The PDK used here is ASAP7 with modified .lib files: the timing, capacitance and power values were changed, while the .lef, .gds and wire RC files are unchanged. All results below are for the modified .lib, and differ from what the original PDK gives.

[src/rtl/channel_word_assembler.sv]
// rtl/channel_word_assembler.sv - serial-to-parallel assembler for eight channel words with hold-deferred atomic publish
// Shadows fill LSB first during SHIFT; all eight words are copied out together once hold is low.
module channel_word_assembler #(
  parameter int NUM_CH = 8,
  parameter int WIDTH  = 50
) (
  input  logic              clk,
  input  logic              rstn,
  input  logic              start,
  input  logic [NUM_CH-1:0] trigger_channel_mask,
  input  logic [NUM_CH-1:0] ch_din,
  input  logic              hold,
  output logic              busy,
  output logic              done,
  output logic [WIDTH-1:0]  ch0,
  output logic [WIDTH-1:0]  ch1,
  output logic [WIDTH-1:0]  ch2,
  output logic [WIDTH-1:0]  ch3,
  output logic [WIDTH-1:0]  ch4,
  output logic [WIDTH-1:0]  ch5,
  output logic [WIDTH-1:0]  ch6,
  output logic [WIDTH-1:0]  ch7
);

  localparam int CW = $clog2(WIDTH);

  typedef enum logic [1:0] {
    ST_IDLE    = 2'd0,
    ST_SHIFT   = 2'd1,
    ST_PUBLISH = 2'd2
  } state_t;

  state_t            state_q;
  logic [CW-1:0]     cnt_q;
  logic [NUM_CH-1:0] mask_q;
  logic [WIDTH-1:0]  shadow_q [NUM_CH];
  logic [WIDTH-1:0]  shadow_d [NUM_CH];
  logic [WIDTH-1:0]  ch_q     [NUM_CH];
  logic              busy_q;
  logic              done_q;

  // Masked-off channels shift in nothing, so their shadow stays at the zero set on start.
  always_comb begin
    for (int c = 0; c < NUM_CH; c++) begin
      shadow_d[c] = '0;
      if (mask_q[c]) begin
        shadow_d[c] = {ch_din[c], shadow_q[c][WIDTH-1:1]};
      end
    end
  end

  always_ff @(posedge clk or negedge rstn) begin
    if (!rstn) begin
      state_q <= ST_IDLE;
      cnt_q   <= '0;
      mask_q  <= '0;
      busy_q  <= 1'b0;
      done_q  <= 1'b0;
      for (int c = 0; c < NUM_CH; c++) begin
        shadow_q[c] <= '0;
        ch_q[c]     <= '0;
      end
    end else begin
      done_q <= 1'b0;
      case (state_q)
        ST_IDLE: begin
          if (start) begin
            state_q <= ST_SHIFT;
            cnt_q   <= '0;
            mask_q  <= trigger_channel_mask;
            busy_q  <= 1'b1;
            for (int c = 0; c < NUM_CH; c++) begin
              shadow_q[c] <= '0;
            end
          end
        end
        ST_SHIFT: begin
          for (int c = 0; c < NUM_CH; c++) begin
            shadow_q[c] <= shadow_d[c];
          end
          cnt_q <= cnt_q + 1'b1;
          if (cnt_q == CW'(WIDTH - 1)) begin
            state_q <= ST_PUBLISH;
          end
        end
        ST_PUBLISH: begin
          if (!hold) begin
            for (int c = 0; c < NUM_CH; c++) begin
              ch_q[c] <= shadow_q[c];
            end
            done_q  <= 1'b1;
            busy_q  <= 1'b0;
            state_q <= ST_IDLE;
          end
        end
        default: begin
          state_q <= ST_IDLE;
          busy_q  <= 1'b0;
        end
      endcase
    end
  end

  assign busy = busy_q;
  assign done = done_q;
  assign ch0  = ch_q[0];
  assign ch1  = ch_q[1];
  assign ch2  = ch_q[2];
  assign ch3  = ch_q[3];
  assign ch4  = ch_q[4];
  assign ch5  = ch_q[5];
  assign ch6  = ch_q[6];
  assign ch7  = ch_q[7];

endmodule
[config.mk]
export PLATFORM = asap7
export DESIGN_NAME = channel_word_assembler
export DESIGN_NICKNAME = d
export VERILOG_FILES = /design/src/rtl/channel_word_assembler.sv
export SDC_FILE = /design/constraint.sdc
export NUM_CORES = 1
export LEC_CHECK = 0
export BC_NLDM_LIB_FILES = /design/modified/asap7sc7p5t_AO_RVT_FF_nldm_211120.lib /design/modified/asap7sc7p5t_INVBUF_RVT_FF_nldm_220122.lib /design/modified/asap7sc7p5t_OA_RVT_FF_nldm_211120.lib /design/modified/asap7sc7p5t_SIMPLE_RVT_FF_nldm_211120.lib /design/modified/asap7sc7p5t_SEQ_RVT_FF_nldm_220123.lib
export BUFFER_PORTS_ARGS = -buffer_cell BUFx2_ASAP7_75t_R
export CORE_UTILIZATION = 58
export CORNER = BC
export CTS_CLUSTER_SIZE = 20
export DETAILED_ROUTE_END_ITERATION = 8
export GPL_TIMING_DRIVEN = 1
export PLACE_DENSITY = 0.81
export RECOVER_POWER = 100
export SYNTH_ARGS = -nofsm -noshare
export SYNTH_HDL_FRONTEND = slang
export SYNTH_SLANG_ARGS = --single-unit
[constraint.sdc]
# times in ps, capacitances in fF
create_clock -name clk -period 550 [get_ports clk]
set_input_delay 55 -clock clk [delete_from_list [all_inputs] [get_ports clk]]
set_output_delay 55 -clock clk [all_outputs]
set_load 10 [all_outputs]
[asap7_excerpts/config.mk]
# Excerpt of asap7/config.mk
# A value set with ?= is a default, which the design's own settings replace.
export DONT_USE_CELLS          = *x1p*_ASAP7* *xp*_ASAP7*
export DONT_USE_CELLS          += SDF* ICG*
export PLACE_DENSITY ?= 0.60
export MIN_ROUTING_LAYER       ?= M2
export MIN_CLK_ROUTING_LAYER   ?= M4
export MAX_ROUTING_LAYER       ?= M7
[asap7_excerpts/tech.lef]
# Excerpt of asap7/lef/asap7_tech_1x_201209.lef
LAYER M1
  TYPE ROUTING ;
  DIRECTION VERTICAL ;
  PITCH 0.036 ;
  WIDTH 0.018 ;
END M1
LAYER M2
  TYPE ROUTING ;
  DIRECTION HORIZONTAL ;
  WIDTH 0.018 ;
  PITCH 0.045 0.036 ;
END M2
LAYER M3
  TYPE ROUTING ;
  DIRECTION VERTICAL ;
  PITCH 0.036 ;
  WIDTH 0.018 ;
END M3
LAYER M4
  TYPE ROUTING ;
  DIRECTION HORIZONTAL ;
  PITCH 0.048 ;
  WIDTH 0.024 ;
END M4
LAYER M5
  TYPE ROUTING ;
  DIRECTION VERTICAL ;
  PITCH 0.048 ;
  WIDTH 0.024 ;
END M5
LAYER M6
  TYPE ROUTING ;
  DIRECTION HORIZONTAL ;
  PITCH 0.064 ;
  WIDTH 0.032 ;
END M6
LAYER M7
  TYPE ROUTING ;
  DIRECTION VERTICAL ;
  PITCH 0.064 ;
  WIDTH 0.032 ;
  TYPE ROUTING ;
  DIRECTION VERTICAL ;
END M7
# Excerpt of asap7/lef/asap7sc7p5t_28_R_1x_220121a.lef
SITE asap7sc7p5t
  CLASS CORE ;
  SIZE 0.054 BY 0.270 ;
END asap7sc7p5t
[asap7_excerpts/setRC.tcl]
# Excerpt of asap7/setRC.tcl
# Resistance in kohm and capacitance in fF, per um of wire. Final timing uses extracted values instead.
set_layer_rc -layer M2 -resistance 4.62311E-02 -capacitance 1.84542E-01
set_layer_rc -layer M3 -resistance 3.63251E-02 -capacitance 1.53955E-01
set_layer_rc -layer M4 -resistance 2.03083E-02 -capacitance 1.89434E-01
set_layer_rc -layer M5 -resistance 1.93005E-02 -capacitance 1.71593E-01
set_layer_rc -layer M6 -resistance 1.18619E-02 -capacitance 1.76146E-01
set_layer_rc -layer M7 -resistance 1.25311E-02 -capacitance 1.47030E-01
set_wire_rc -signal -resistance 3.23151E-02 -capacitance 1.73323E-01
set_wire_rc -clock -resistance 5.13971E-02 -capacitance 1.44549E-01
[asap7_excerpts/modified/cells.lib]
/* Modified .lib (not the original ASAP7 values) */
/* Excerpt of the modified library that the flow read. It holds, for a selection of cell families,
   the type with the most instances after synthesis of the first run. Some cells of the worst setup
   path after synthesis of the first run are included. Delay tables are given for some arcs of that
   path, cut to the rows and columns near its slews and loads. Further tables are examples, with
   their first few index points only. All files have the units and conditions of the first. Other
   cells, attributes and tables are omitted. */
/* /design/modified/asap7sc7p5t_AO_RVT_FF_nldm_211120.lib (modified) */
library (asap7sc7p5t_AO_RVT_FF_nldm_211120) {
  delay_model : table_lookup;
  capacitive_load_unit (1,ff);
  leakage_power_unit : "1pW";
  time_unit : "1ps";
  voltage_unit : "1V";
  nom_voltage : 0.77;
  lu_table_template (delay_template_7x7_x1) {
    variable_1 : input_net_transition;
    variable_2 : total_output_net_capacitance;
  }
  cell (AO21x1_ASAP7_75t_R) {
    area : 0.08748;
    leakage_power () {
      value : 226.362;
    }
    pin (Y) {
      direction : output;
      function : "(A1 * A2) + (B)";
      timing () {
        related_pin : "A1";
        timing_sense : positive_unate;
        timing_type : combinational;
        cell_rise (delay_template_7x7_x1) {
          index_1 ("5, 10");
          index_2 ("0.72, 1.44");
          values ( \
            "12.9208, 15.3044", \
            "13.8408, 16.2283" \
          );
        }
      }
    }
    pin (A1) {
      direction : input;
      capacitance : 0.582808;
    }
    pin (A2) {
      direction : input;
      capacitance : 0.596123;
    }
    pin (B) {
      direction : input;
      capacitance : 0.596395;
    }
  }
}
/* /design/modified/asap7sc7p5t_INVBUF_RVT_FF_nldm_220122.lib (modified) */
library (asap7sc7p5t_INVBUF_RVT_FF_nldm_211120) {
  lu_table_template (delay_template_7x7_x1) {
    variable_1 : input_net_transition;
    variable_2 : total_output_net_capacitance;
  }
  cell (BUFx12f_ASAP7_75t_R) {
    area : 0.26244;
    leakage_power () {
      value : 834.976;
    }
    pin (Y) {
      direction : output;
      function : "A";
      timing () {
        related_pin : "A";
        timing_sense : positive_unate;
        timing_type : combinational;
        cell_rise (delay_template_7x7_x1) {
          index_1 ("5, 10, 20");
          index_2 ("11.52, 23.04, 46.08, 92.16");
          values ( \
            "17.8539, 22.0654, 29.7278, 44.5015", \
            "19.8405, 24.0483, 31.7184, 46.4994", \
            "23.1281, 27.3537, 35.0408, 49.837" \
          );
        }
      }
    }
    pin (A) {
      direction : input;
      capacitance : 2.6798;
    }
  }
  cell (BUFx4f_ASAP7_75t_R) {
    area : 0.11664;
    pin (Y) {
      direction : output;
      function : "A";
      timing () {
        related_pin : "A";
        timing_sense : positive_unate;
        timing_type : combinational;
        cell_rise (delay_template_7x7_x1) {
          index_1 ("20, 40");
          index_2 ("5.76, 11.52");
          values ( \
            "24.6477, 30.0139", \
            "29.3635, 34.8489" \
          );
        }
      }
    }
    pin (A) {
      direction : input;
      capacitance : 1.12265;
    }
  }
  cell (INVx1_ASAP7_75t_R) {
    area : 0.04374;
    leakage_power () {
      value : 56.426;
    }
    pin (Y) {
      direction : output;
      function : "!A";
      timing () {
        related_pin : "A";
        timing_sense : negative_unate;
        timing_type : combinational;
        cell_rise (delay_template_7x7_x1) {
          index_1 ("5, 10, 20");
          index_2 ("0.72, 1.44");
          values ( \
            "5.5599, 7.67398", \
            "7.14212, 9.4742", \
            "9.38125, 12.479" \
          );
        }
      }
    }
    pin (A) {
      direction : input;
      capacitance : 0.608507;
    }
  }
}
/* /design/modified/asap7sc7p5t_OA_RVT_FF_nldm_211120.lib (modified) */
library (asap7sc7p5t_OA_RVT_FF_nldm_211120) {
  lu_table_template (delay_template_7x7_x1) {
    variable_1 : input_net_transition;
    variable_2 : total_output_net_capacitance;
  }
  power_lut_template (power_template_7x7_x1) {
    variable_1 : input_transition_time;
    variable_2 : total_output_net_capacitance;
  }
  cell (OA21x2_ASAP7_75t_R) {
    area : 0.10206;
    leakage_power () {
      value : 345.708;
    }
    pin (Y) {
      direction : output;
      function : "(A1 * B) + (A2 * B)";
      timing () {
        related_pin : "A2";
        timing_sense : positive_unate;
        timing_type : combinational;
        cell_rise (delay_template_7x7_x1) {
          index_1 ("5, 10, 20");
          index_2 ("1.44, 2.88, 5.76");
          values ( \
            "12.0193, 14.0254, 17.4785", \
            "13.1082, 15.114, 18.5632", \
            "15.2619, 17.2624, 20.7132" \
          );
        }
      }
      internal_power () {
        related_pin : "B";
        when : "(!A1 * A2)";
        rise_power (power_template_7x7_x1) {
          index_1 ("5, 10, 20");
          index_2 ("1.44, 2.88, 5.76");
          values ( \
            "0.249843, 0.261405, 0.274289", \
            "0.243054, 0.253849, 0.267418", \
            "0.237581, 0.245306, 0.250064" \
          );
        }
      }
    }
    pin (A1) {
      direction : input;
      capacitance : 0.704927;
    }
    pin (A2) {
      direction : input;
      capacitance : 0.739279;
    }
    pin (B) {
      direction : input;
      capacitance : 0.725406;
    }
  }
}
/* /design/modified/asap7sc7p5t_SIMPLE_RVT_FF_nldm_211120.lib (modified) */
library (asap7sc7p5t_SIMPLE_RVT_FF_nldm_250407) {
  lu_table_template (delay_template_7x7) {
    variable_1 : input_net_transition;
    variable_2 : total_output_net_capacitance;
  }
  power_lut_template (power_template_7x7) {
    variable_1 : input_transition_time;
    variable_2 : total_output_net_capacitance;
  }
  cell (AND3x1_ASAP7_75t_R) {
    area : 0.08748;
    cell_leakage_power : 104.461;
    leakage_power () {
      value : 104.461;
    }
    pin (Y) {
      direction : output;
      function : "(A * B * C)";
      timing () {
        related_pin : "C";
        timing_sense : positive_unate;
        timing_type : combinational;
        cell_rise (delay_template_7x7) {
          index_1 ("5, 10");
          index_2 ("1.44, 2.88, 5.76");
          values ( \
            "15.3967, 18.8694, 25.1087", \
            "15.9154, 19.3899, 25.6234" \
          );
        }
      }
    }
    pin (A) {
      direction : input;
      capacitance : 0.627189;
    }
    pin (B) {
      direction : input;
      capacitance : 0.587949;
    }
    pin (C) {
      direction : input;
      capacitance : 0.6196;
    }
  }
  cell (NAND2x1_ASAP7_75t_R) {
    area : 0.08748;
    cell_leakage_power : 103.692;
    leakage_power () {
      value : 103.692;
    }
    pin (Y) {
      direction : output;
      function : "(!A) + (!B)";
      timing () {
        related_pin : "A";
        timing_sense : negative_unate;
        timing_type : combinational;
        cell_rise (delay_template_7x7) {
          index_1 ("5, 10, 20");
          index_2 ("0.72, 1.44");
          values ( \
            "6.5917, 8.29362", \
            "7.98488, 9.69697", \
            "10.4502, 12.4873" \
          );
        }
      }
      internal_power () {
        related_pin : "B";
        rise_power (power_template_7x7) {
          index_1 ("5, 10");
          index_2 ("0.72, 1.44, 2.88");
          values ( \
            "0.300431, 0.328468, 0.354121", \
            "0.274011, 0.298336, 0.326629" \
          );
        }
      }
    }
    pin (A) {
      direction : input;
      capacitance : 1.43504;
    }
    pin (B) {
      direction : input;
      capacitance : 1.43713;
    }
  }
  cell (NOR2x1_ASAP7_75t_R) {
    area : 0.08748;
    cell_leakage_power : 88.5347;
    leakage_power () {
      value : 88.5347;
    }
    pin (Y) {
      direction : output;
      function : "(!A * !B)";
      timing () {
        related_pin : "A";
        timing_sense : negative_unate;
        timing_type : combinational;
        cell_rise (delay_template_7x7) {
          index_1 ("5, 10");
          index_2 ("0.72, 1.44");
          values ( \
            "6.52121, 8.33682", \
            "7.69256, 9.56612" \
          );
        }
      }
    }
    pin (A) {
      direction : input;
      capacitance : 1.05676;
    }
    pin (B) {
      direction : input;
      capacitance : 1.07106;
    }
  }
  cell (OR3x1_ASAP7_75t_R) {
    area : 0.08748;
    cell_leakage_power : 107.754;
    leakage_power () {
      value : 107.754;
    }
    pin (Y) {
      direction : output;
      function : "(A) + (B) + (C)";
      timing () {
        related_pin : "A";
        timing_sense : positive_unate;
        timing_type : combinational;
        cell_rise (delay_template_7x7) {
          index_1 ("5, 10, 20");
          index_2 ("0.72, 1.44, 2.88");
          values ( \
            "9.3864, 11.3421, 15.0079", \
            "10.7087, 12.6669, 16.3396", \
            "12.5148, 14.5012, 18.2242" \
          );
        }
      }
    }
    pin (A) {
      direction : input;
      capacitance : 0.614473;
    }
    pin (B) {
      direction : input;
      capacitance : 0.576396;
    }
    pin (C) {
      direction : input;
      capacitance : 0.607492;
    }
  }
  cell (TIEHIx1_ASAP7_75t_R) {
    area : 0.04374;
    cell_leakage_power : 2.04969;
    leakage_power () {
      value : 2.04969;
    }
    pin (H) {
      direction : output;
      function : "1";
    }
  }
  cell (XNOR2x2_ASAP7_75t_R) {
    area : 0.16038;
    cell_leakage_power : 347.321;
    leakage_power () {
      value : 347.321;
    }
    pin (Y) {
      direction : output;
      function : "(A * B) + (!A * !B)";
      timing () {
        related_pin : "A";
        timing_sense : non_unate;
        timing_type : combinational;
        cell_rise (delay_template_7x7) {
          index_1 ("5, 10");
          index_2 ("1.44, 2.88, 5.76");
          values ( \
            "28.4074, 31.5137, 37.0907", \
            "29.9903, 33.104, 38.6754" \
          );
        }
      }
    }
    pin (A) {
      direction : input;
      capacitance : 1.20129;
    }
    pin (B) {
      direction : input;
      capacitance : 1.12592;
    }
  }
}
/* /design/modified/asap7sc7p5t_SEQ_RVT_FF_nldm_220123.lib (modified) */
library (asap7sc7p5t_SEQ_RVT_FF_nldm_220123) {
  lu_table_template (delay_template_7x7) {
    variable_1 : input_net_transition;
    variable_2 : total_output_net_capacitance;
  }
  power_lut_template (passive_power_template_7x1) {
    variable_1 : input_transition_time;
  }
  cell (DFFASRHQNx1_ASAP7_75t_R) {
    area : 0.37908;
    leakage_power () {
      value : 505.278;
    }
    pin (QN) {
      direction : output;
      function : "IQN";
      timing () {
        related_pin : "CLK";
        timing_sense : non_unate;
        timing_type : rising_edge;
        cell_rise (delay_template_7x7) {
          index_1 ("5, 10, 20");
          index_2 ("0.72, 1.44");
          values ( \
            "31.0329, 33.9997", \
            "32.3056, 35.2808", \
            "34.5801, 37.5557" \
          );
        }
      }
    }
    pin (CLK) {
      direction : input;
      capacitance : 0.664161;
      internal_power () {
        when : "(!D * !RESETN * !SETN * !QN)";
        rise_power (passive_power_template_7x1) {
          index_1 ("5, 10");
          values ( \
            "0.20739, 0.204389" \
          );
        }
      }
    }
    pin (D) {
      direction : input;
      capacitance : 0.822926;
    }
    pin (RESETN) {
      direction : input;
      capacitance : 1.05984;
    }
    pin (SETN) {
      direction : input;
      capacitance : 1.53709;
    }
    ff (IQN,IQNN) {
      clear : "!SETN";
      clocked_on : "CLK";
      next_state : "!D";
      preset : "!RESETN";
    }
  }
}
# results with the modified .lib
Yosys cells after proc, flatten, opt, wreduce, memory -nomap -nowiden

Index checks and enable logic that the tools add are counted.
W data, S select, Z words.

Reductions and logical operators: 7
Add/sub/neg operators: 1
Bitwise logic cells: 2
Multiplexer cells: 21
Eq/ne operators: 6

Operators with widths:

| cell                  | number |
|---|---|
| $pmux W400 S2         | 1 |
| $mux W400             | 1 |
| $mux W50              | 8 |
| $pmux W6 S2           | 1 |
| $add A6 B1 Y6 const B | 1 |
| $eq A6 B6 Y1 const B  | 1 |
| $mux W2               | 3 |
| $mux W6               | 1 |
| $ne A2 B2 Y1 const B  | 3 |
| $pmux W2 S3           | 1 |
| $reduce_and A2 Y1     | 3 |
| $reduce_and A3 Y1     | 2 |
| $mux W1               | 4 |
| $pmux W1 S3           | 1 |
| $eq A2 B1 Y1 const B  | 1 |
| $eq A2 B2 Y1 const B  | 1 |
| $logic_not A2 Y1      | 1 |
| $not A1 Y1            | 2 |
| $reduce_bool A2 Y1    | 1 |

Output and inout bits: 402
Input bits: 20
Logic and storage cells: 58
Bits in registers: 818

Longest topological paths before layout

Gate-level depths: netlist of the first run.

Depth after elaboration: 3
Gate-level depth with buffers: 7

Worst setup path after synthesis of the first run

Ideal clock, no wire load.

Path kind: input -> register
Start point: input hold
End point: register ch_q, in the netlist ch0[49]
Setup time: 12.3 ps
Path slack: 366.6 ps
Path buffers: 3
Arrival time: 171.1 ps
Required time: 537.7 ps
Cell stages on the path: 6
Cell sequence: INVx1 AND3x1 BUFx12f BUFx12f BUFx4f OA21x2

Cells in the longest elaborated chain, start to end: 2

Ends and longest elaborated chain:

| item                               | RTL line | RTL |
|---|---|---|
| from (decl)                        | 12       | `input logic hold,` |
| $not A1 Y1 (no source line)        | n/a      |  |
| $reduce_and A2 Y1 (no source line) | n/a      |  |
| to (signal, indexed assignment)    | 89       | `ch_q[c] <= shadow_q[c];` |
| to (decl)                          | 38       | `logic [WIDTH-1:0] ch_q [NUM_CH];` |

Every way passes these cells.
A chain may end at the register's enable or synchronous reset.

Worst setup path after layout of the first run

Start point: register state_q[0]
End point: register shadow_q[78] (netlist name)

Cells in the longest elaborated chain, start to end: 3

Ends and longest elaborated chain:

| item                                                                       | RTL line | RTL |
|---|---|---|
| from (decl)                                                                | 33       | `state_t state_q;` |
| from (signal assigned)                                                     | 54       | `state_q <= ST_IDLE;` |
| from (signal assigned)                                                     | 68       | `state_q <= ST_SHIFT;` |
| from (signal assigned)                                                     | 83       | `state_q <= ST_PUBLISH;` |
| $eq A2 B1 Y1 / $logic_not A2 Y1 (equally long branches)                    | 65       | `case (state_q)` |
| $reduce_bool A2 Y1 (no source line) / $ne A2 B2 Y1 (equally long branches) | n/a      |  |
| $reduce_and A2 Y1 (no source line)                                         | n/a      |  |
| to (signal, indexed assignment)                                            | 79       | `shadow_q[c] <= shadow_d[c];` |
| to (decl)                                                                  | 36       | `logic [WIDTH-1:0] shadow_q [NUM_CH];` |

Parallel ways exist; a longest one is shown, timed or not.

The excerpt's cells in the synthesized netlist of the first run

Cells by type:

| cell             | number | area (um^2) |
|---|---|---|
| DFFASRHQNx1      | 818    | 310.087 |
| INVx1            | 416    | 18.196 |
| OA21x2           | 402    | 41.028 |
| NAND2x1          | 401    | 35.079 |
| BUFx12f          | 78     | 20.470 |
| NOR2x1           | 13     | 1.137 |
| OR3x1            | 12     | 1.050 |
| AO21x1           | 11     | 0.962 |
| BUFx4f           | 7      | 0.816 |
| AND3x1           | 3      | 0.262 |
| XNOR2x2          | 1      | 0.160 |
| TIEHIx1          | 1      | 0.044 |
| other types (12) | 516    | 68.890 |
| all cells        | 2,679  | 498.184 |

Slew, load and delay along the worst setup path after synthesis of the first run

Ideal clock, no wire load.

Path kind: input -> register
Arrival at the input port: 55.0 ps

Arcs:

| cell    | timing arc | edges        | input transition (ps) | fanout | output load (fF) | arc delay (ps) | output arrival (ps) |
|---|---|---|---|---|---|---|---|
| INVx1   | A -> Y     | fall -> rise | 0.0                   | 2      | 1.21             | 5.3            | 60.3 |
| AND3x1  | C -> Y     | rise -> rise | 8.7                   | 1      | 2.68             | 18.8           | 79.0 |
| BUFx12f | A -> Y     | rise -> rise | 15.9                  | 9      | 16.05            | 23.4           | 102.5 |
| BUFx12f | A -> Y     | rise -> rise | 17.3                  | 10     | 25.24            | 27.2           | 129.7 |
| BUFx4f  | A -> Y     | rise -> rise | 24.3                  | 10     | 7.39             | 27.2           | 156.9 |
| OA21x2  | A2 -> Y    | rise -> rise | 19.1                  | 1      | 0.82             | 14.2           | 171.1 |

Arrival time: 171.1 ps
Required time: 537.7 ps
Path slack: 366.6 ps

# results with the modified .lib
==> results of run 1 <==
[metal layers]
| metal | part of all wire (%) | global-route usage [%] |
|---|---|---|
| M7 | 0 | 0 |
| M3 | 51 | 21.9 |
| M6 | 0 | 0 |
| M5 | 3.5 | 2.14 |
| M4 | 13 | 2.71 |
| M2 | 33 | 26.9 |
[state kept, by name, indices dropped and copies added (netlist names)]
register	cells
shadow_q	400
ch0	50
ch1	50
ch2	50
ch3	50
ch4	50
ch5	50
ch6	50
ch7	50
mask_q	8
cnt_q	6
state_q	2
busy	1
done	1
[cell type report]
| cell class | count | area (um2) |
|---|---|---|
| inverter | 418 | 18.3 |
| timing repair buffer | 518 | 38.3 |
| fill | 3977 | 288 |
| tap | 271 | 7.90 |
| clock inverter | 2 | 0.481 |
| sequential | 818 | 310 |
| multi-input combinational | 1255 | 140 |
| clock buffer | 53 | 15.6 |
| tie | 818 | 35.8 |
[worst max-delay path, stage by stage (launching register included)]
cell	delay, ps
DFFASRHQNx1	68
INVx1	30
OA21x2	64
BUFx2	180
OAI22x1	23
[power by group]
part | total (W) | internal, W | switching, W
combinational | 0.00144 | 0.000268 | 0.00117
sequential | 0.00119 | 0.00110 | 0.0000917
clock | 0.00143 | 0.000538 | 0.000892
total | 0.00406 | 0.00191 | 0.00215
[metrics by stage]
step / utilization (%) / cell area, um2 / total power [W] / instances
4_1_cts: 66.7 / 569 / 0.00408 / 4151
6_report: 66.3 / 566 / 0.00406 / 4153
5_1_grt: 66.3 / 566 / 0.00419 / 4153
3_3_place_gp: 64.4 / 550 / 0.00265 / 4049
2_1_floorplan: - / 534 / 0.00250 / 3496
3_5_place_dp: 64.4 / 550 / 0.00266 / 4049
[path summary, 6_finish.rpt]
check,to,startpoint,cells past startpoint
max in group asynchronous,shadow_q[328],rstn,4
min in group asynchronous,shadow_q[110],rstn,3
worst max-delay path,shadow_q[78],state_q[0],4
worst min register to register,shadow_q[147],shadow_q[148],1
worst max register to register,shadow_q[78],state_q[0],4
worst min-delay path,mask_q[1],trigger_channel_mask[1],4
[cell usage in the layout (no fill, tap or decap), drive strengths merged]
master and count:
AOI21 1, XNOR2 1, AND2 1, BUF 571
OR3 12, OA211 1, AO32 1, AO21 11
OAI22 400, NOR2 13, TIEHI 818, DFFASRHQN 818
AND3 3, OA21 402, OAI21 4, CKINVDC 1
INV 419, OR4 4, NAND2 401
[kinds of logic (layout without fill, tap and decap cells)]
logic type | count (synthesis) | after routing | synth area share, %
AOI/OAI and AO/OA | 820 | 820 | 20.3
DFF | 818 | 818 | 62.2
buffers and inverters | 605 | 991 | 9.78
and+or+nand+nor | 434 | 434 | 7.63
other | 1 | 818 | 0.00878
xor gates and xnor gates | 1 | 1 | 0.0322
[timing repair]
item	4_1_cts	5_1_grt
setup buffers	0	0
resized for setup	0	0
endpoints found under the hold margin	72	2
hold buffers	47	2
==> key figures, run 1 <==
GRT
  • Vias in the first global route: 26200
  • GRT Overall Usage: 10.8%
  • First-pass GRT wire length: 14000 um
  • GRT overflow: 0
  • Largest net degree at the start of global routing: 109

Yosys
  • Synth area leader: DFFASRHQNx1
  • Top FF cell, synth: DFFASRHQNx1
  • Synth Instances: 2679
  • Top cell type's share of synthesized area: 62.2%
  • Register area share after synthesis: 62.2%
  • Most instantiated library cell after synthesis: DFFASRHQNx1
  • Post-synthesis register bit count: 818
  • Post-synthesis async set-or-reset flop share: 100%
  • Mean post-synth cell area: 0.186 um2
  • Commonest cells in the netlist: DFFASRHQNx1 (818), INVx1 (416), OA21x2 (402)
  • Distinct cell type count after synthesis: 24
  • Synthesized cell area: 498 um2
  • Area contributors post-synth: DFFASRHQNx1 (62%), OAI22x1 (12%), OA21x2 (8.2%)
  • Synth warn: 1

Power and ir drop
  • Leakage power: 524 nW
  • Pwr per Cell Area: 7170 nW/um2
  • Peak supply drop: 4.98 mV

Worst setup path
  • Reg2Reg Setup Slack: 92 ps
  • Endpoint class of the critical path: flip-flop
  • Worst path arrival time: 545 ps
  • Critical Path RT: 638 ps
  • Startpoint type of the worst setup path: flip-flop
  • Crit-path max FO: 56
  • Critical path class: flip-flop to flip-flop

Floorplan
  • Die Y: 31.3 um
  • Die ar.: 980 um2
  • IO Pins: 422
  • Rows: 108
  • Core Area: 853 um2
  • Die Width: 31.3 um
  • Starting Density: 58.4%

Timing
  • Final worst-path cycle share: 83.2%
  • RSZ-0062 raised after global routing: false
  • Setup TNS: 0 ps
  • Worst clock skew: 10.5 ps
  • Final worst path period need: 458 ps
  • Fmax: 2190 MHz
  • Worst Max-Slew Pin Slew: 533 ps
  • Final Setup Violations: 0
  • Final worst slack: 92.4 ps
  • Worst slew margin: -66.6%
  • Fin. Hold Viols: 0
  • WHS: 5.64 ps
  • Max Transition Viols Final: 973

Run status
  • Failing checks: max-capacitance violations, max-slew violations
  • Outcome: finished, violations left

CTS
  • Clock Tree Buf Depth: 3
  • Worst-skew pair later-pin latency: 102 ps
  • CTS tree: done
  • Clock Sink Count: 818
  • CTS Buf Count: 47
  • CTS root buf: BUFx8
  • Clk slew on worst S/H paths: 20 ps
  • CTS H-tree lvls: 2

Final layout
  • Synthesis-to-layout area growth: 13.6%
  • Diodes inserted: 0
  • Share of layout cells above drive strength 1: 25.3%
  • Post-layout nets: 3896

Drt
  • DR iter-0 viols: 920
  • Routed len/inst: 2.14 um
  • # DRC: 0
  • Vias/cell: 7.13
  • Initial DRT Pass Iterations: 4
  • Routed Antenna Nets: 0
  • Final WL: 8890 um
  • WL M2: 2920 um
  • M4 Wirelength: 1150 um
  • Vias: 29600
  • M3 WL: 4520 um

Placed design
  • Post-DP HPWL: 6090 um
  • # port buffers: 421
  • GPL Wtd Cong: 0.562
  • Dpl ws: 245 ps

Min path
  • Worst hold-check path type: input port to flip-flop

Run
  • Total of max-cap violations: 8
(Power assumes the default switching activity.)
==> run 2: changes to the inputs <==
--- a/config.mk
+++ b/config.mk
@@ -5,14 +5,15 @@
 export SDC_FILE = /design/constraint.sdc
 export NUM_CORES = 1
 export LEC_CHECK = 0
+export ABC_AREA = 1
 export BC_NLDM_LIB_FILES = /design/modified/asap7sc7p5t_AO_RVT_FF_nldm_211120.lib /design/modified/asap7sc7p5t_INVBUF_RVT_FF_nldm_220122.lib /design/modified/asap7sc7p5t_OA_RVT_FF_nldm_211120.lib /design/modified/asap7sc7p5t_SIMPLE_RVT_FF_nldm_211120.lib /design/modified/asap7sc7p5t_SEQ_RVT_FF_nldm_220123.lib
 export BUFFER_PORTS_ARGS = -buffer_cell BUFx2_ASAP7_75t_R
-export CORE_UTILIZATION = 58
+export CORE_UTILIZATION = 54
 export CORNER = BC
 export CTS_CLUSTER_SIZE = 20
 export DETAILED_ROUTE_END_ITERATION = 8
 export GPL_TIMING_DRIVEN = 1
-export PLACE_DENSITY = 0.81
+export PLACE_DENSITY = 0.79
 export RECOVER_POWER = 100
 export SYNTH_ARGS = -nofsm -noshare
 export SYNTH_HDL_FRONTEND = slang
==> constraint.sdc (replaced) <==
# times in ps, capacitances in fF
create_clock -name clk -period 372 [get_ports clk]
set_input_delay 37.2 -clock clk [delete_from_list [all_inputs] [get_ports clk]]
set_output_delay 37.2 -clock clk [all_outputs]
set_load 10 [all_outputs]
# results with the modified .lib
==> run 2 against run 1 <==
Effect of this change:
- the run still ends with max-capacitance violations, max-slew violations unresolved
- largest cell class unchanged
- clock-buffer cell count grew 3
- global-route usage shrank 0.40 points
- critical endpoint is now ch3[19]
- worst hold slack gained 3.3 ps
==> key figures, run 2 <==
Run status
  • Outcome: finished, violations left
  • Failing checks: max-capacitance violations, max-slew violations

Yosys
  • Area contributors post-synth: DFFASRHQNx1 (59%), OAI22x1 (11%), NAND2x2 (11%)
  • Synth Instances: 2691 (+0.45%)
  • Main combinational cell family by area after synthesis: compound AO/OA/AOI/OAI gates
  • Commonest cells in the netlist: DFFASRHQNx1 (818), INVx1 (430), OAI21x1 (405)
  • Register area share after synthesis: 59.4% (-2.9 points)
  • Most instantiated library cell after synthesis: DFFASRHQNx1
  • XOR/XNOR share of the synthesized area: 0% (-0.032 points)
  • Top FF cell, synth: DFFASRHQNx1
  • Post-synthesis register bit count: 818 (unchanged)
  • Mean post-synth cell area: 0.194 um2 (+4.4%)
  • Synth area leader: DFFASRHQNx1
  • Post-synthesis async set-or-reset flop share: 100% (unchanged)
  • Adder-Cell Fraction of Synth Area: 0% (unchanged)
  • Synth warn: 1 (unchanged)
  • Post-synthesis simple-gate area fraction: 11.8% (+4.2 points)
  • Synthesized cell area: 522 um2 (+4.9%)
  • Top cell type's share of synthesized area: 59.4% (-2.9 points)
  • Compound-Gate Fraction of Synth Area: 20.5% (+0.18 points)
  • Distinct cell type count after synthesis: 21 (-13%)

Drt
  • M3 WL: 4920 um (+8.9%)
  • Final WL: 9520 um (+7.0%)
  • # DRC: 0 (unchanged)
  • Vias/cell: 7.04 (-1.2%)
  • WL M2: 3270 um (+12%)
  • M4 Wirelength: 1060 um (-8.2%)
  • Vias: 30200 (+2.2%)
  • Initial DRT Pass Iterations: 4 (unchanged)
  • Routed len/inst: 2.22 um (+3.5%)
  • DR iter-0 viols: 882 (-4.1%)
  • Routed Antenna Nets: 0 (unchanged)

Worst setup path
  • Worst path arrival time: 439 ps (-106 ps)
  • Crit-path max FO: 25 (-55%)
  • Startpoint type of the worst setup path: flip-flop
  • Beginning of the critical path: state_q[0]
  • Critical path class: flip-flop to flip-flop
  • Reg2Reg Setup Slack: 27 ps (-65 ps)
  • Endpoint class of the critical path: flip-flop
  • FF-to-FF Start: state_q[0]
  • Critical Path RT: 466 ps (-172 ps)

Placed design
  • Cell Area, Placed: 589 um2 (+7.1%)
  • Post-DP HPWL: 6830 um (+12%)
  • GPL Wtd Cong: 0.566 (+0.62%)
  • # port buffers: 421 (unchanged)

Final layout
  • Register Area: 310 um2 (unchanged)
  • Util after Layout: 62.9% (-3.4 points)
  • Post-layout instance area: 601 um2 (+6.2%)
  • Synthesis-to-layout area growth: 15.0%
  • Diodes inserted: 0 (unchanged)
  • Largest register FFs: 400 (unchanged)
  • Post-layout nets: 4019 (+3.2%)
  • Multi-input gate area: 164 um2 (+18%)
  • Share of layout cells above drive strength 1: 25.0% (-0.30 points)
  • Fillcell total: 4401 (+11%)
  • Most frequent cells in the layout: DFFASRHQNx1 (818), TIEHIx1 (818), BUFx2 (588)
  • Top reg by flops: shadow_q

CTS
  • Worst-skew pair later-pin latency: 108 ps (+6 ps)
  • Clock Tree Buf Depth: 3 (unchanged)
  • Hold buffer count at cts: 74 (+57%)
  • CTS tree: done
  • Clock Sink Count: 818 (unchanged)
  • Clk slew on worst S/H paths: 22 ps (+2 ps)
  • Post_cts resized: 0 (unchanged)
  • CTS H-tree lvls: 2 (unchanged)
  • CTS root buf: BUFx8
  • CTS Buf Count: 47 (unchanged)
  • Postcts setup bufs: 0 (unchanged)

Timing
  • Max Transition Viols Final: 130 (-87%)
  • Worst Max-Slew Pin Slew: 378 ps (-155 ps)
  • Fin. Hold Viols: 0 (unchanged)
  • Final worst-path cycle share: 92.8% (+9.6 points)
  • Final Setup Violations: 0 (unchanged)
  • Worst clock skew: 12.8 ps (+2.35 ps)
  • Setup TNS: 0 ps (unchanged)
  • Worst slew margin: -18.1% (+48 points)
  • Fmax: 2900 MHz (+33%)
  • WHS: 8.94 ps (+3.30 ps)
  • Final worst path period need: 345 ps (-113 ps)
  • RSZ-0062 raised after global routing: false

Power and ir drop
  • Pwr per Cell Area: 13300 nW/um2 (+85%)
  • Cell Int Power: 0.00333 W (+75%)
  • Gate power share: 49.7% (+14 points)
  • Clk pwr share: 26.6% (-8.6 points)
  • Sw power: 0.00466 W (+120%)
  • Sequential Power Share: 23.7% (-5.7 points)
  • Peak supply drop: 5.74 mV (+15%)
  • Leakage power: 502 nW (-4.2%)
  • Sw Share: 58.3% (+5.2 points)

Floorplan
  • Starting Density: 54.7% (-3.7 points)
  • Core Area: 956 um2 (+12%)
  • Die Y: 33.1 um (+5.7%)
  • Die ar.: 1100 um2 (+12%)
  • Die Width: 33.1 um (+5.7%)
  • IO Pins: 422 (unchanged)
  • Rows: 114 (+5.6%)

GRT
  • First-pass GRT wire length: 15200 um (+8.2%)
  • GRT Overall Usage: 10.4% (-0.40 points)
  • Largest net degree at the start of global routing: 78 (-28%)
  • Vias in the first global route: 27400 (+4.7%)
  • GRT overflow: 0 (unchanged)

Min path
  • Hold_sp: ch_din[6]
  • Worst hold-check path type: input port to flip-flop

Run
  • Total of max-cap violations: 1 (-7)
run 2: cell families (layout without fill, tap and decap cells):
| kind of cell | after synthesis | count (layout) |
|---|---|---|
| DFF | 818 | 818 |
| other | 1 | 818 |
| and+or+nand+nor | 442 | 442 |
| buffers and inverters | 610 | 1110 |
| AOI/OAI and AO/OA | 820 | 820 |
run 2: layout make-up:
type | instances | share of cell area [%]
sequential | 818 | 51.6
multi-input combinational | 1262 | 27.4
timing repair buffer | 620 | 7.90
tie | 818 | 5.95
inverter | 432 | 3.14
clock buffer | 56 | 2.61
tap | 286 | 1.39
clock inverter | 2 | 0.0485
run 2: power groups by stage:
stage	Clock (W)	Combinational [W]	Sequential, W
floorplan	0	0.00355	0.00192
global placement	0	0.00400	0.00194
detailed placement	0	0.00403	0.00194
CTS	0.00214	0.00407	0.00190
global route	0.00223	0.00411	0.00192
finish	0.00212	0.00397	0.00190
run 2: worst paths after layout:
path,endpoint,depth (start not counted)
worst max-delay path,ch3[19],6
worst min-delay path,shadow_q[99],7
worst max register to register,ch3[19],6
worst min register to register,ch0[39],1
max in group asynchronous,ch4[29],3
min in group asynchronous,shadow_q[14],3
run 2: metrics by stage:
| stage | std cells | worst slack, ps | total power, W |
|---|---|---|---|
| finish | 4294 | 26.9 | 0.00799 |
| global route | 4294 | 18.1 | 0.00825 |
| CTS | 4294 | 44.9 | 0.00811 |
| detailed placement | 4162 | 62.9 | 0.00597 |
| global placement | 4162 | 68.4 | 0.00593 |
| floorplan | 3508 | 178 | 0.00547 |
run 2: routing by layer:
layer  up-vias  share of wire (%)  GRT usage, %
M1       10500                  -             -
M2       17500                 34          25.1
M3        1922                 52          21.5
M4         304                 11          2.77
M5           0                2.8          1.95
M6           0                  0             0
M7           -                  0             0
run 2: worst max-delay path: stages (launching register included):
cell and delay (ps):
DFFASRHQNx1 49, INVx1 19, OR3x4 59, BUFx2 56, BUFx2 84, NAND2x2 23, OAI21x1 9
==> run 3: changes to the inputs <==
--- a/config.mk
+++ b/config.mk
@@ -8,12 +8,14 @@
 export ABC_AREA = 1
 export BC_NLDM_LIB_FILES = /design/modified/asap7sc7p5t_AO_RVT_FF_nldm_211120.lib /design/modified/asap7sc7p5t_INVBUF_RVT_FF_nldm_220122.lib /design/modified/asap7sc7p5t_OA_RVT_FF_nldm_211120.lib /design/modified/asap7sc7p5t_SIMPLE_RVT_FF_nldm_211120.lib /design/modified/asap7sc7p5t_SEQ_RVT_FF_nldm_220123.lib
 export BUFFER_PORTS_ARGS = -buffer_cell BUFx2_ASAP7_75t_R
-export CORE_UTILIZATION = 54
+export CELL_PAD_IN_SITES_DETAIL_PLACEMENT = 0
+export CELL_PAD_IN_SITES_GLOBAL_PLACEMENT = 1
+export CORE_UTILIZATION = 45
 export CORNER = BC
 export CTS_CLUSTER_SIZE = 20
 export DETAILED_ROUTE_END_ITERATION = 8
 export GPL_TIMING_DRIVEN = 1
-export PLACE_DENSITY = 0.79
+export PLACE_DENSITY_LB_ADDON = 0.1
 export RECOVER_POWER = 100
 export SYNTH_ARGS = -nofsm -noshare
 export SYNTH_HDL_FRONTEND = slang
# results with the modified .lib
==> run 3 against run 2 <==
Effect of this change:
- the flow still finishes with violations (max-capacitance violations, max-slew violations)
- sequential share of layout area rose by 0.15 points
- via count fell by 1.7%
- design area fell by 0.28%
- clock power rose by 3%
- global-route usage fell by 1.3 points
- setup slack improved by 14 ps
- core utilization fell by 11 points
- worst hold slack improved by 2.6 ps
- largest cell class unchanged
==> key figures, run 3 (synthesis gave the netlist of run 2 again) <==
Run status
  • Failing checks: max-capacitance violations, max-slew violations
  • Outcome: finished, violations left

Worst setup path
  • Critical Path RT: 466 ps (about the same)
  • Crit-path max FO: 45 (+80%)
  • Worst path arrival time: 424 ps (-15 ps)
  • Crit path cell chain: INVx1 -> OR3x4 -> BUFx3 -> NAND2x2 -> OAI21x1
  • Slowest stage cell, crit path: BUFx3
  • Startpoint type of the worst setup path: flip-flop
  • Critical path class: flip-flop to flip-flop
  • Endpoint class of the critical path: flip-flop
  • Crit-path max cell delay: 101 ps (+17 ps)

Power and ir drop
  • Pwr per Cell Area: 13400 nW/um2 (+0.41%)
  • Leakage power: 498 nW (-0.84%)
  • Peak supply drop: 5.07 mV (-12%)

Timing
  • Max Transition Viols Final: 124 (-4.6%)
  • Worst Max-Slew Pin Slew: 423 ps (+44.7 ps)
  • Setup TNS: 0 ps (unchanged)
  • Worst slew margin: -32.1% (-14 points)
  • Final Setup Violations: 0 (unchanged)
  • Final worst-path cycle share: 88.9% (-3.9 points)
  • Fmax: 3020 MHz (+4.4%)
  • Final worst path period need: 331 ps (-14.5 ps)
  • Fin. Hold Viols: 0 (unchanged)
  • Worst clock skew: 11.1 ps (-1.74 ps)
  • RSZ-0062 raised after global routing: false

Final layout
  • Top reg by flops: shadow_q
  • Post-layout nets: 4022 (+0.075%)
  • Synthesis-to-layout area growth: 14.7%
  • Post-layout instance area: 599 um2 (-0.28%)
  • Most frequent cells in the layout: DFFASRHQNx1 (818), TIEHIx1 (818), BUFx2 (584)
  • Share of layout cells above drive strength 1: 23.7% (-1.3 points)
  • Largest register FFs: 400 (unchanged)
  • Diodes inserted: 0 (unchanged)

Placed design
  • GPL Wtd Cong: 0.547 (-3.4%)
  • # port buffers: 421 (unchanged)
  • Cell Area, Placed: 589 um2 (about the same)
  • Post-DP HPWL: 7070 um (+3.5%)

Min path
  • Worst hold-check path type: input port to flip-flop

Drt
  • Initial DRT Pass Iterations: 4 (unchanged)
  • Vias: 29700 (-1.7%)
  • Routed Antenna Nets: 0 (unchanged)
  • M4 Wirelength: 844 um (-20%)
  • DR top layer: M5
  • M3 WL: 4730 um (-4.0%)
  • # DRC: 0 (unchanged)
  • DR iter-0 viols: 809 (-8.3%)
  • Routed len/inst: 2.27 um (+2.5%)
  • WL M2: 3980 um (+22%)
  • Vias/cell: 6.86 (-2.6%)
  • Final WL: 9850 um (+3.4%)

CTS
  • Hold buffer count at cts: 78 (+5.4%)
  • Clk slew on worst S/H paths: 20 ps (about the same)
  • Clock Sink Count: 818 (unchanged)
  • CTS root buf: BUFx8
  • Postcts setup bufs: 0 (unchanged)
  • CTS H-tree lvls: 2 (unchanged)
  • CTS Buf Count: 48 (+2.1%)
  • CTS tree: done
  • Worst-skew pair later-pin latency: 108 ps (about the same)
  • Clock Tree Buf Depth: 3 (unchanged)

GRT
  • First-pass GRT wire length: 15400 um (+1.9%)
  • Vias in the first global route: 26700 (-2.6%)
  • GRT Overall Usage: 9.10% (-1.3 points)
  • Largest net degree at the start of global routing: 69 (-12%)
  • GRT overflow: 0 (unchanged)

Floorplan
  • Core Area: 1150 um2 (+20%)
  • Die ar.: 1300 um2 (+19%)
  • Rows: 125 (+9.6%)
  • Starting Density: 45.5% (-9.2 points)
  • IO Pins: 422 (unchanged)
  • Die Y: 36.1 um (+9.0%)
  • Die Width: 36.1 um (+9.0%)

Run
  • Total of max-cap violations: 1 (unchanged)
run 3: layer usage:
| metal | up-vias | track usage (%) |
|---|---|---|
| M1 | 10500 | - |
| M7 | - | 0 |
| M2 | 17700 | 23.2 |
| M3 | 1259 | 17.5 |
| M4 | 309 | 2.57 |
| M5 | 0 | 1.90 |
| M6 | 0 | 0 |
run 3: worst max-delay path, delay by kind of cell (launching register included):
family / cells / cell delay, ps
AOI/OAI and AO/OA: 1 / 9
buffers and inverters: 2 / 121
DFF: 1 / 49
and+or+nand+nor: 2 / 79
run 3: final timing paths:
| check | from | to | slack, ps | cells past startpoint |
|---|---|---|---|---|
| setup reg to reg | state_q[0] | ch4[3] | 41 | 5 |
| setup / recovery | state_q[0] | ch4[3] | 41 | 5 |
| hold / removal | ch_din[2] | shadow_q[299] | 12 | 7 |
| max in group asynchronous | rstn | shadow_q[180] | 136 | 4 |
| hold reg to reg | shadow_q[149] | ch5[49] | 29 | 1 |
| min in group asynchronous | rstn | shadow_q[35] | 54 | 4 |
run 3: area by class of cell:
class | count | area [um2]
clock buffers | 62 | 16.2
clock inverters | 5 | 0.729
fillers | 6156 | 549
inverters | 432 | 18.9
multi-input cells | 1262 | 161
flip-flops and latches | 818 | 310
well taps | 313 | 9.13
tie cells | 818 | 35.8
repair buffers | 622 | 47.6
run 3: power by group:
| part | total [W] | switching (W) | internal, W |
|---|---|---|---|
| combinational | 0.00393 | 0.00316 | 0.000769 |
| clock | 0.00219 | 0.00136 | 0.000822 |
| sequential | 0.00189 | 0.000144 | 0.00175 |
| total | 0.00801 | 0.00467 | 0.00334 |
run 3: stage by stage:
| stage | power (W) | setup WS [ps] | util, % | instances | hold slack, ps |
|---|---|---|---|---|---|
| 3_5_place_dp | 0.00602 | 96.2 | 51.3 | 4187 | 32.3 |
| 6_report | 0.00801 | 41.4 | 52.2 | 4332 | 11.5 |
| 3_3_place_gp | 0.00601 | 98.5 | 51.3 | 4187 | 32.3 |
| 5_1_grt | 0.00831 | 34.7 | 52.2 | 4332 | 3.47 |
| 2_1_floorplan | 0.00547 | 178 | - | 3508 | 23.0 |
| 4_1_cts | 0.00825 | 77.7 | 53.2 | 4332 | 0.163 |
